[src/rtl/float_acc_seq_if.sv]
// rtl/float_acc_seq_if.sv - operand input stream and packet-sum output stream of float_acc_seq
interface float_acc_seq_if #(
    parameter int float_width = 16,
    parameter int cnt_width   = 8
);
    logic [float_width-1:0] in_data;
    logic                   in_last;
    logic                   in_valid;
    logic                   in_ready;
    logic [float_width-1:0] out_data;
    logic [cnt_width-1:0]   out_count;
    logic                   out_sat;
    logic                   out_valid;
    logic                   out_ready;

    modport master (
        output in_data, in_last, in_valid, out_ready,
        input  in_ready, out_data, out_count, out_sat, out_valid
    );

    modport slave (
        input  in_data, in_last, in_valid, out_ready,
        output in_ready, out_data, out_count, out_sat, out_valid
    );
endinterface

[src/rtl/float_acc_seq.sv]
// rtl/float_acc_seq.sv - FP16 packet reduction controller driving an external combinational adder
module float_acc_seq #(
    parameter int float_width    = 16,
    parameter int exponent_width = 5,
    parameter int mantissa_width = 10,
    parameter int cnt_width      = 8
) (
    input  logic                   clk,
    input  logic                   rst_n,
    input  logic                   flush,
    output logic [float_width-1:0] add_a,
    output logic [float_width-1:0] add_b,
    input  logic [float_width-1:0] add_res,
    float_acc_seq_if.slave         s
);
    localparam logic [float_width-1:0] neg_zero =
        {1'b1, {(exponent_width + mantissa_width){1'b0}}};
    localparam logic [cnt_width-1:0] cnt_max = {cnt_width{1'b1}};

    typedef enum logic {ACCUM, OUT} state_t;

    state_t                 state_q, state_d;
    logic [float_width-1:0] acc;
    logic [cnt_width-1:0]   cnt;
    logic                   sat;
    logic [float_width-1:0] out_data_q;
    logic [cnt_width-1:0]   out_count_q;
    logic                   out_sat_q;

    logic                   take;
    logic                   deliver;
    logic [cnt_width-1:0]   cnt_inc;
    logic                   sat_nxt;

    // The adder treats only +0 as zero, so -0 is folded before it leaves the block.
    assign add_a = acc;
    assign add_b = (s.in_data == neg_zero) ? '0 : s.in_data;

    assign take    = (state_q == ACCUM) && s.in_valid && !flush;
    assign deliver = (state_q == OUT) && s.out_ready && !flush;
    assign cnt_inc = (cnt == cnt_max) ? cnt : cnt + 1'b1;
    assign sat_nxt = sat | (cnt == cnt_max);

    assign s.out_data  = out_data_q;
    assign s.out_count = out_count_q;
    assign s.out_sat   = out_sat_q;

    always_ff @(posedge clk or negedge rst_n) begin
        if (!rst_n) state_q <= ACCUM;
        else        state_q <= state_d;
    end

    always_comb begin
        state_d     = state_q;
        s.in_ready  = 1'b0;
        s.out_valid = 1'b0;
        case (state_q)
            ACCUM: begin
                s.in_ready = 1'b1;
                if (take && s.in_last) state_d = OUT;
            end
            OUT: begin
                s.out_valid = 1'b1;
                if (deliver) state_d = ACCUM;
            end
            default: state_d = ACCUM;
        endcase
        if (flush) state_d = ACCUM;
    end

    always_ff @(posedge clk or negedge rst_n) begin
        if (!rst_n) begin
            acc         <= '0;
            cnt         <= '0;
            sat         <= 1'b0;
            out_data_q  <= '0;
            out_count_q <= '0;
            out_sat_q   <= 1'b0;
        end else if (flush) begin
            acc <= '0;
            cnt <= '0;
            sat <= 1'b0;
        end else if (take) begin
            acc <= add_res;
            cnt <= cnt_inc;
            sat <= sat_nxt;
            if (s.in_last) begin
                out_data_q  <= add_res;
                out_count_q <= cnt_inc;
                out_sat_q   <= sat_nxt;
            end
        end else if (deliver) begin
            acc <= '0;
            cnt <= '0;
            sat <= 1'b0;
        end
    end
endmodule

[src/flat_wrapper.sv]
// flat-port wrapper written by rule: the top's interface ports become plain ports
module float_acc_seq_flat 
#(
    parameter int float_width    = 16,
    parameter int exponent_width = 5,
    parameter int mantissa_width = 10,
    parameter int cnt_width      = 8
)
  (clk, rst_n, flush, add_a, add_b, add_res, s_in_data, s_in_last, s_in_valid, s_out_ready, s_in_ready, s_out_data, s_out_count, s_out_sat, s_out_valid);
  float_acc_seq_if #(.float_width(float_width), .cnt_width(cnt_width)) s_i ();
  input  logic clk;
  input  logic rst_n;
  input  logic flush;
  output logic [float_width-1:0] add_a;
  output logic [float_width-1:0] add_b;
  input  logic [float_width-1:0] add_res;
  input wire logic [$bits(s_i.in_data)-1:0] s_in_data;
  input wire logic [$bits(s_i.in_last)-1:0] s_in_last;
  input wire logic [$bits(s_i.in_valid)-1:0] s_in_valid;
  input wire logic [$bits(s_i.out_ready)-1:0] s_out_ready;
  output wire logic [$bits(s_i.in_ready)-1:0] s_in_ready;
  output wire logic [$bits(s_i.out_data)-1:0] s_out_data;
  output wire logic [$bits(s_i.out_count)-1:0] s_out_count;
  output wire logic [$bits(s_i.out_sat)-1:0] s_out_sat;
  output wire logic [$bits(s_i.out_valid)-1:0] s_out_valid;
  assign s_i.in_data = s_in_data;
  assign s_i.in_last = s_in_last;
  assign s_i.in_valid = s_in_valid;
  assign s_i.out_ready = s_out_ready;
  assign s_in_ready = s_i.in_ready;
  assign s_out_data = s_i.out_data;
  assign s_out_count = s_i.out_count;
  assign s_out_sat = s_i.out_sat;
  assign s_out_valid = s_i.out_valid;
  float_acc_seq #(.float_width(float_width), .exponent_width(exponent_width), .mantissa_width(mantissa_width), .cnt_width(cnt_width)) u_core (.clk(clk), .rst_n(rst_n), .flush(flush), .add_a(add_a), .add_b(add_b), .add_res(add_res), .s(s_i));
endmodule
[config.mk]
export PLATFORM = ihp-sg13g2
export DESIGN_NAME = float_acc_seq_flat
export DESIGN_NICKNAME = d
export VERILOG_FILES = /design/src/rtl/float_acc_seq_if.sv /design/src/rtl/float_acc_seq.sv /design/src/flat_wrapper.sv
export SDC_FILE = /design/constraint.sdc
export NUM_CORES = 1
export LEC_CHECK = 0
export ABC_AREA = 1
export CAP_MARGIN = 10
export CORE_ASPECT_RATIO = 1.75
export CORE_MARGIN = 20
export CORE_UTILIZATION = 42
export CTS_CLUSTER_DIAMETER = 30
export CTS_CLUSTER_SIZE = 5
export DETAILED_ROUTE_END_ITERATION = 12
export DONT_BUFFER_PORTS = 1
export GPL_TIMING_DRIVEN = 0
export MAX_ROUTING_LAYER = Metal4
export PLACE_DENSITY = 0.6
export SKIP_LAST_GASP = 1
export SLEW_MARGIN = 40
export SYNTH_ARGS = -nofsm -noshare
export SYNTH_HDL_FRONTEND = slang
export SYNTH_SLANG_ARGS = --single-unit
[constraint.sdc]
create_clock -name clk -period 1.02 [get_ports clk]
set_clock_uncertainty 0.1 [all_clocks]
set_input_delay 0.204 -clock clk [delete_from_list [all_inputs] [get_ports clk]]
set_output_delay 0.204 -clock clk [all_outputs]
set_load 0.01 [all_outputs]
==> results.toml, run 1 <==
[outcome]
status = "finished with violations"
violations = "negative hold slack, negative setup slack"

[detailed_routing]
vias = 1728
ant_nets = 0
wl_metal4_um = 110
drc_errors = 0
dr_wl_metal3_um = 3330
top_layer = "Metal4"
wl_per_cell_um = 29.6
drt_wl_total_um = 9080
drt-metal2-wl_um = 5640
vias_per_cell = 5.63
drt_iter0_markers = 86
firstDrtPassIters = 4

[cells_and_area]
antenna_cells = 0
final_nets = 342
fillers = 491
stdcell_area_sq_um = 5250
drive_gt1_frac = 0.248
syn_to_final_growth_pct = 27.6
utilization = 0.565

[floorplanning]
ios = 97
die_w_um = 115
floorplan.initialDensity = 0.443
die_area_sq_um = 19600
die_h_um = 171
tap-cell-count = 0
core_sq_um = 9280
rows = 33

[timing]
rsz0062_at_grt = "yes"
hold_viol = 51
worst_pin_slew_ns = 0.140
hold_ws_ns = -0.0311
fin_crit_sh = 1.09
layout_setup_ws_ns = -0.0885
tns_ns = -2.34
slew-limit-headroom = 0.944
setup_viol = 43
report.final.slew_viol_count = 0
fin_crit_ns = 1.11
drv_fanout = 0
fmax_mhz = 902

[cts]
ctsHoldBuffers = 17
cts_tree = "done"
clock-root-buffer = "buf_4"
ctsHtreeMaxLevel = 3
clk_pin_slew_worst_paths_ns = 0.05
cts_made_buffers = 9
cts_buffer_depth = 2
clk_latency_ns = 0.23
cts_num_sinks = 51

[pwr]
swShare = 0.170
p_leak_nw = 291
pwr-share-comb = 0.084
clkPwrFrac = 0.184
p_sw_uw = 707
p_int_mw = 3.46
vdd_drop_max_mv = 4.89
p_seq_frac = 0.731
power.density_nw_per_um2 = 795

[yosys]
synth_cells = 249
yosysSeqAreaShare = 0.608
syn_avg_cell_area_sq_um = 16.5
yosysUniqueCellTypes = 22
netlist_area_sq_um = 4110
synth_warnings = 1
synth.largest_area_cell = "dfrbpq_1"
synth_top_cell_area_share = 0.608
ys_ff_latch = 51
synthesis.nets = 287
synthTopCellsByCount = "89 x nand2_1, 51 x dfrbpq_1, 30 x o21ai_1"
ys.flop_type = "dfrbpq_1"
yosysMostFrequentCell = "nand2_1"
netlist_top_cells_area = "dfrbpq_1 61%, nand2_1 16%, o21ai_1 6.6%"

[grt]
grt_max_degree = 52
grt_pass1_vias = 1814
antenna_found_initial = 0
grt_first_pass_wirelength_um = 13300
gr-usage-all-layers = 0.0907
grt_overflow = 0

[hold_path]
hp-class = "in2async"

[setup_path]
crit_arrival_ns = 1.11
slowest_stage = "dfrbpq_2"
cp-end-kind = "register"
critPathKind = "reg2reg"
path_cells = "inv_4, nand2_2, nor2_2, nand2_2, buf_8, buf_16, buf_16, buf_16, o21ai_1"
cp.required_ns = 1.02
cpMostUsedCell = "buf_16"
crit_fanout = 8
start_kind = "register"
critPathMaxStageDelay_ns = 0.22

[placement]
gp_congestion = 0.676
place_hpwl_um = 6770
io_buffers = 0
place_area_sq_um = 4180

[run]
drv_cap = 0
sequential cells by signal, summed over array words and instances, names as in the netlist:
name                cells
u_core.s.out_count      8
u_core.sat              1
u_core.state_q          1
u_core.cnt              8
u_core.add_a           16
u_core.s.out_sat        1
u_core.s.out_data      16
per-layer routing:
metal | track usage | vias up
Metal5 | - | -
Metal4 | 0 | 0
Metal3 | 0.0895 | 22
Metal2 | 0.183 | 781
Metal1 | - | 925
logic make-up (layout without fill, tap and decap cells):
family | after synthesis | count (layout) | synth area share
muxes | 3 | 3 | 0.0132
buffers and inverters | 49 | 107 | 0.0838
xor gates and xnor gates | 4 | 4 | 0.0141
DFF | 51 | 51 | 0.608
AOI/OAI and AO/OA | 34 | 34 | 0.0750
and+or+nand+nor | 108 | 108 | 0.206
stage by stage:
stage | setup slack, ns | power, mW | cells
floorplan | 0.00392 | 3.20 | 249
global placement | -0.198 | 3.29 | 249
detailed placement | -0.527 | 3.30 | 258
CTS | -0.128 | 4.19 | 304
global route | -0.159 | 4.32 | 307
finish | -0.0885 | 4.17 | 307
worst paths after layout:
kind	startpoint	end	cells after the start	slack, ns
min in group clk	add_res[6]	u_core.add_a[6]$_DFFE_PN0P_	2	0.01
worst max-delay path	u_core.state_q$_DFF_PN0_	u_core.s.out_data[6]$_DFFE_PN0P_	9	-0.09
worst min register to register	u_core.cnt[2]$_DFFE_PN0P_	u_core.cnt[2]$_DFFE_PN0P_	2	0.21
worst max register to register	u_core.state_q$_DFF_PN0_	u_core.s.out_data[6]$_DFFE_PN0P_	9	-0.09
max in group asynchronous	rst_n	u_core.add_a[0]$_DFFE_PN0P_	0	0.82
worst min-delay path	rst_n	u_core.s.out_data[4]$_DFFE_PN0P_	0	-0.03
cells in the final DEF, fill, tap and decap left out, types with 2 or more instances in the layout:
cell type      synthesis  routed
inv_4                  0       3
dfrbpq_1              51      47
xnor2_1                4       4
nand4_1                2       2
dlygate4sd3_1          0      17
a21oi_1                4       3
buf_1                 19      29
nor3_2                 1       2
buf_16                 0       4
buf_2                  1       2
nor3_1                 3       2
dfrbpq_2               0       4
buf_8                  0      13
inv_1                 23      25
nor4_1                 3       3
buf_4                  4      12
nand2_1               89      60
nand3_1                2       2
o21ai_1               30      30
mux2_1                 3       3
nand2b_1               2       2
nand2_2                1      30
inv_2                  2       2
layout make-up:
class                   instances  area [sq um]  area share
clock inverters                 5          27.2     0.00519
repair buffers                 45           742       0.141
flip-flops and latches         51          2510       0.478
clock buffers                   9           131      0.0249
multi-input cells             149          1390       0.265
inverters                      25           156      0.0297
plain buffers                  23           296      0.0564
critical path: cells and delay by family, from the launching register on:
kind,cells,cell delay (ns)
buffers and inverters,5,0.35
AND/OR/NAND/NOR,3,0.22
flip-flops,1,0.22
AO/OA/AOI/OAI,1,0.08
what timing repair did:
action,4_1_cts,5_1_grt
hold endpoints to repair,64,53
gates cloned,0,0
resized for setup,67,23
pin swaps,9,10
setup endpoints to repair,49,49
setup buffers,16,8
power groups by stage:
stage / Sequential (mW) / Combinational [mW] / Clock (mW)
after floorplan: 3.05 / 0.155 / 0
after global placement: 3.09 / 0.191 / 0
after detailed placement: 3.09 / 0.206 / 0
after CTS: 3.06 / 0.333 / 0.797
after global routing: 3.07 / 0.381 / 0.870
final: 3.05 / 0.352 / 0.769
Power figures use the tool's default switching activity.
==> run 2: changes to the inputs <==
- REMOVE_ABC_BUFFERS: unset -> 1
==> results.toml, run 2 (synthesis gave the netlist of run 1 again) <==
[placement]
place_hpwl_um = 6220
io_buffers = 0
gp_congestion = 0.724

[cells_and_area]
drive_gt1_frac = 0.257
syn_to_final_growth_pct = 29.5
final_cell_mix = "58 x nand2_1, 48 x dfrbpq_1, 32 x nand2_2"
layout_commonest_cell = "nand2_1"
final_nets = 342
utilization = 0.574
antenna_cells = 0

[timing]
layout_setup_ws_ns = -0.184
setup_viol = 48
slew-limit-headroom = 0.883
report.final.slew_viol_count = 0
fin_crit_sh = 1.18
drv_fanout = 0
hold_viol = 0
worst_pin_slew_ns = 0.293
hold_ws_ns = 0.0562
fin_crit_ns = 1.20
tns_ns = -4.42
fmax_mhz = 830
rsz0062_at_grt = "yes"

[setup_path]
crit_arrival_ns = 1.23
rr_worst_depth = 10
critPathMaxStageDelay_ns = 0.22
critPathTopFamily = "buffers and inverters"
cp_num_cells = 10
critPathKind = "reg2reg"
cp.required_ns = 1.05
slowest_stage = "dfrbpq_2"
path_cells = "inv_4, nand2_2, nor2_2, buf_8, nand2_2, buf_8, buf_16, inv_8, buf_16, mux2_1"
critPathBufInv = 6
cp-end-kind = "register"
crit_fanout = 8
start_kind = "register"

[detailed_routing]
drt_iter0_markers = 60
drt_wl_total_um = 9510
drc_errors = 0
wl_per_cell_um = 31.0
firstDrtPassIters = 4
vias_per_cell = 5.92
ant_nets = 0
vias = 1816

[pwr]
p_sw_uw = 743
swShare = 0.177
vdd_drop_max_mv = 6.39
clkPwrFrac = 0.185
p_leak_nw = 288
p_seq_frac = 0.727
p_int_mw = 3.46
power.density_nw_per_um2 = 789
pwr-share-comb = 0.087
p_total_mw = 4.20

[cts]
cts_num_sinks = 51
ctsHtreeMaxLevel = 3
cts_buffer_depth = 2
clock-root-buffer = "buf_4"
clk_pin_slew_worst_paths_ns = 0.05
clk_latency_ns = 0.24
cts_tree = "done"
cts_made_buffers = 9

[hold_path]
hold_depth = 3
hp-class = "in2reg"

[floorplanning]
die_w_um = 115
ios = 97
tap-cell-count = 0
rows = 33
die_h_um = 171
core_sq_um = 9280
floorplan.initialDensity = 0.443
die_area_sq_um = 19600

[grt]
gr-usage-all-layers = 0.0958
antenna_found_initial = 0
grt_first_pass_wirelength_um = 13800
grt_max_degree = 22
grt_pass1_vias = 1787
grt_overflow = 0

[outcome]
violations = "negative setup slack"
status = "finished with violations"

[run]
drv_cap = 0
[run 2: metrics by stage]
| stage | setup slack (ns) | cells | area [sq um] |
|---|---|---|---|
| floorplan | -0.420 | 225 | 3910 |
| global placement | -0.922 | 225 | 3910 |
| detailed placement | -0.840 | 239 | 4010 |
| CTS | -0.161 | 301 | 5210 |
| global route | -0.230 | 307 | 5320 |
| finish | -0.184 | 307 | 5320 |
[run 2: final cells by class]
class                      instances  area [sq um]
fill                             490          3960
sequential                        51          2500
multi-input combinational        149          1390
timing repair buffer              68          1110
inverter                          25           163
clock buffer                       9           131
clock inverter                     5          27.2
[run 2: power by group through the flow]
stage	clock [mW]	combinational, mW	sequential, mW
after CTS	0.801	0.347	3.06
after detailed placement	0	0.177	3.09
after floorplan	0	0.125	3.05
after global placement	0	0.153	3.09
final	0.779	0.366	3.06
after global routing	0.872	0.403	3.08
[run 2: final timing paths]
kind | end | slack (ns) | from
max | u_core.s.out_count[7]$_DFFE_PN0P_ | -0.18 | u_core.state_q$_DFF_PN0_
min | u_core.cnt[7]$_DFFE_PN0P_ | 0.06 | flush
max reg2reg | u_core.s.out_count[7]$_DFFE_PN0P_ | -0.18 | u_core.state_q$_DFF_PN0_
min reg2reg | u_core.s.out_data[0]$_DFFE_PN0P_ | 0.22 | u_core.s.out_data[0]$_DFFE_PN0P_
max in group asynchronous | u_core.cnt[3]$_DFFE_PN0P_ | 0.14 | rst_n
min in group asynchronous | u_core.sat$_DFFE_PN0P_ | 0.31 | rst_n
[run 2: worst reg2reg max path, delay by kind of cell, from the launching register on]
kind,cells,stage delay [ns]
flip-flops,1,0.22
buffers and inverters,6,0.42
multiplexers,1,0.14
AND/OR/NAND/NOR,3,0.21
[run 2: timing repair]
| action | 4_1_cts | 5_1_grt |
|---|---|---|
| pin swaps | 9 | 15 |
| setup endpoints to repair | 51 | 67 |
| setup buffers | 31 | 1 |
| resized for setup | 78 | 22 |
| endpoints found under the hold margin | 54 | 1 |
| hold buffers | 21 | 1 |
[run 2: routing by layer]
metal / up-vias / routed length, um / track usage / share of wire
Metal1: 923 / - / - / -
Metal3: 55 / 3490 / 0.0870 / 0.37
Metal5: - / 0 / - / 0
Metal2: 838 / 5550 / 0.200 / 0.58
Metal4: 0 / 473 / 0.00242 / 0.050
==> run 3: changes to the inputs <==
- CELL_PAD_IN_SITES_DETAIL_PLACEMENT: unset -> 2
- CELL_PAD_IN_SITES_GLOBAL_PLACEMENT: unset -> 2
- CORE_UTILIZATION: 42 -> 34
- PLACE_DENSITY: 0.6 -> unset
- PLACE_DENSITY_LB_ADDON: unset -> 0.08
==> results.toml, run 3 (synthesis gave the netlist of run 1 again) <==
[detailed_routing]
vias_per_cell = 6.11
firstDrtPassIters = 4
vias = 1717
wl_per_cell_um = 37.1
wl_metal4_um = 73
dr_wl_metal3_um = 3740
drc_errors = 0
drt_wl_total_um = 10400
ant_nets = 0
drt-metal2-wl_um = 6610
drt_iter0_markers = 56

[pwr]
p_total_mw = 4.56
power.density_nw_per_um2 = 893
p_leak_nw = 430
vdd_drop_max_mv = 9.28

[setup_path]
crit_fanout = 8
slowest_stage = "dfrbpq_2"
path_cells = "nand3_1, nor3_2, nand4_1, buf_4, buf_8, nand2b_2, nor2b_1"
cp.required_ns = 0.97
start_kind = "register"
rr_worst_depth = 7
cp-end-kind = "register"
r2r_end = "u_core.sat$_DFFE_PN0P_"
crit_arrival_ns = 1.14
critPathKind = "reg2reg"
reg2reg_slack_ns = -0.16
rr_startpoint = "u_core.cnt[2]$_DFFE_PN0P_"
critPathMaxStageDelay_ns = 0.20

[cts]
cts_tree = "done"
cts_num_sinks = 51
ctsHoldBuffers = 0
cts_made_buffers = 9
clk_latency_ns = 0.18
clock-root-buffer = "buf_8"
cts_buffer_depth = 2
ctsHtreeMaxLevel = 3
clk_pin_slew_worst_paths_ns = 0.03

[cells_and_area]
final_cell_mix = "55 x nand2_1, 47 x dfrbpq_1, 35 x nand2_2"
layout_commonest_cell = "nand2_1"
utilization = 0.442
syn_to_final_growth_pct = 24.1
final_nets = 316
drive_gt1_frac = 0.299
antenna_cells = 0

[timing]
worst_pin_slew_ns = 0.162
fin_crit_sh = 1.16
layout_setup_ws_ns = -0.164
rsz0062_at_grt = "yes"
drv_fanout = 0
report.final.slew_viol_count = 0
slew-limit-headroom = 0.936
tns_ns = -4.70
hold_viol = 0
fin_crit_ns = 1.18
fmax_mhz = 844
setup_viol = 49

[hold_path]
hp-class = "in2async"

[grt]
gr-usage-all-layers = 0.0878
grt_max_degree = 52
grt_overflow = 0
antenna_found_initial = 0
grt_first_pass_wirelength_um = 15000
grt_pass1_vias = 1903

[outcome]
status = "finished with violations"
violations = "negative setup slack"

[placement]
place_hpwl_um = 7530
io_buffers = 0
gp_congestion = 0.670

[floorplanning]
die_h_um = 185
rows = 37
die_w_um = 123
floorplan.initialDensity = 0.356
core_sq_um = 11500
ios = 97
tap-cell-count = 0
die_area_sq_um = 22800

[run]
drv_cap = 0
run 3: layout make-up:
class	count	area, sq um
fillers	747	6440
repair buffers	42	782
clock inverters	5	27.2
flip-flops and latches	51	2510
clock buffers	9	212
inverters	25	169
multi-input cells	149	1410
run 3: stage by stage:
step / area (sq um) / hold WS [ns] / setup slack, ns / instances
6_report: 5100 / 0.0302 / -0.164 / 281
5_1_grt: 5100 / 0.0215 / -0.219 / 281
4_1_cts: 4860 / 0.0326 / -0.149 / 273
3_5_place_dp: 4020 / 0.206 / -0.656 / 240
3_3_place_gp: 3910 / 0.186 / -0.917 / 225
2_1_floorplan: 3910 / 0.171 / -0.420 / 225
run 3: critical path, delay by kind of cell (launching register included):
family        cells  cell delay, ns
simple gates      5            0.53
buf+inv           2            0.24
flops             1            0.20
run 3: repair_timing:
action	CTS	global route
gates resized for setup	85	29
pin swaps	16	18
endpoints found under the setup margin	49	51
setup buffers	20	11
gates cloned	0	0
run 3: how the worst max path moves through the flow:
stage | startpoint | slack (ns) | end
finish | u_core.cnt[2]$_DFFE_PN0P_ | -0.16 | u_core.sat$_DFFE_PN0P_
global route | u_core.state_q$_DFF_PN0_ | -0.22 | u_core.s.out_count[0]$_DFFE_PN0P_
CTS | u_core.state_q$_DFF_PN0_ | -0.15 | u_core.s.out_data[14]$_DFFE_PN0P_
detailed placement | u_core.state_q$_DFF_PN0_ | -0.66 | u_core.s.out_data[8]$_DFFE_PN0P_
global placement | u_core.state_q$_DFF_PN0_ | -0.92 | u_core.s.out_count[7]$_DFFE_PN0P_
floorplan | u_core.state_q$_DFF_PN0_ | -0.42 | u_core.s.out_count[7]$_DFFE_PN0P_
run 3: where the power goes:
group / internal (mW) / switching [mW] / total (mW)
registers: 2.94 / 0.133 / 3.07
logic: 0.163 / 0.153 / 0.316
clock network: 0.664 / 0.507 / 1.17
run 3: routing by layer:
| layer | up-vias | part of all wire | track usage |
|---|---|---|---|
| Metal1 | 883 | - | - |
| Metal5 | - | 0 | - |
| Metal4 | 0 | 0.0070 | 0 |
| Metal3 | 16 | 0.36 | 0.0819 |
| Metal2 | 818 | 0.63 | 0.184 |
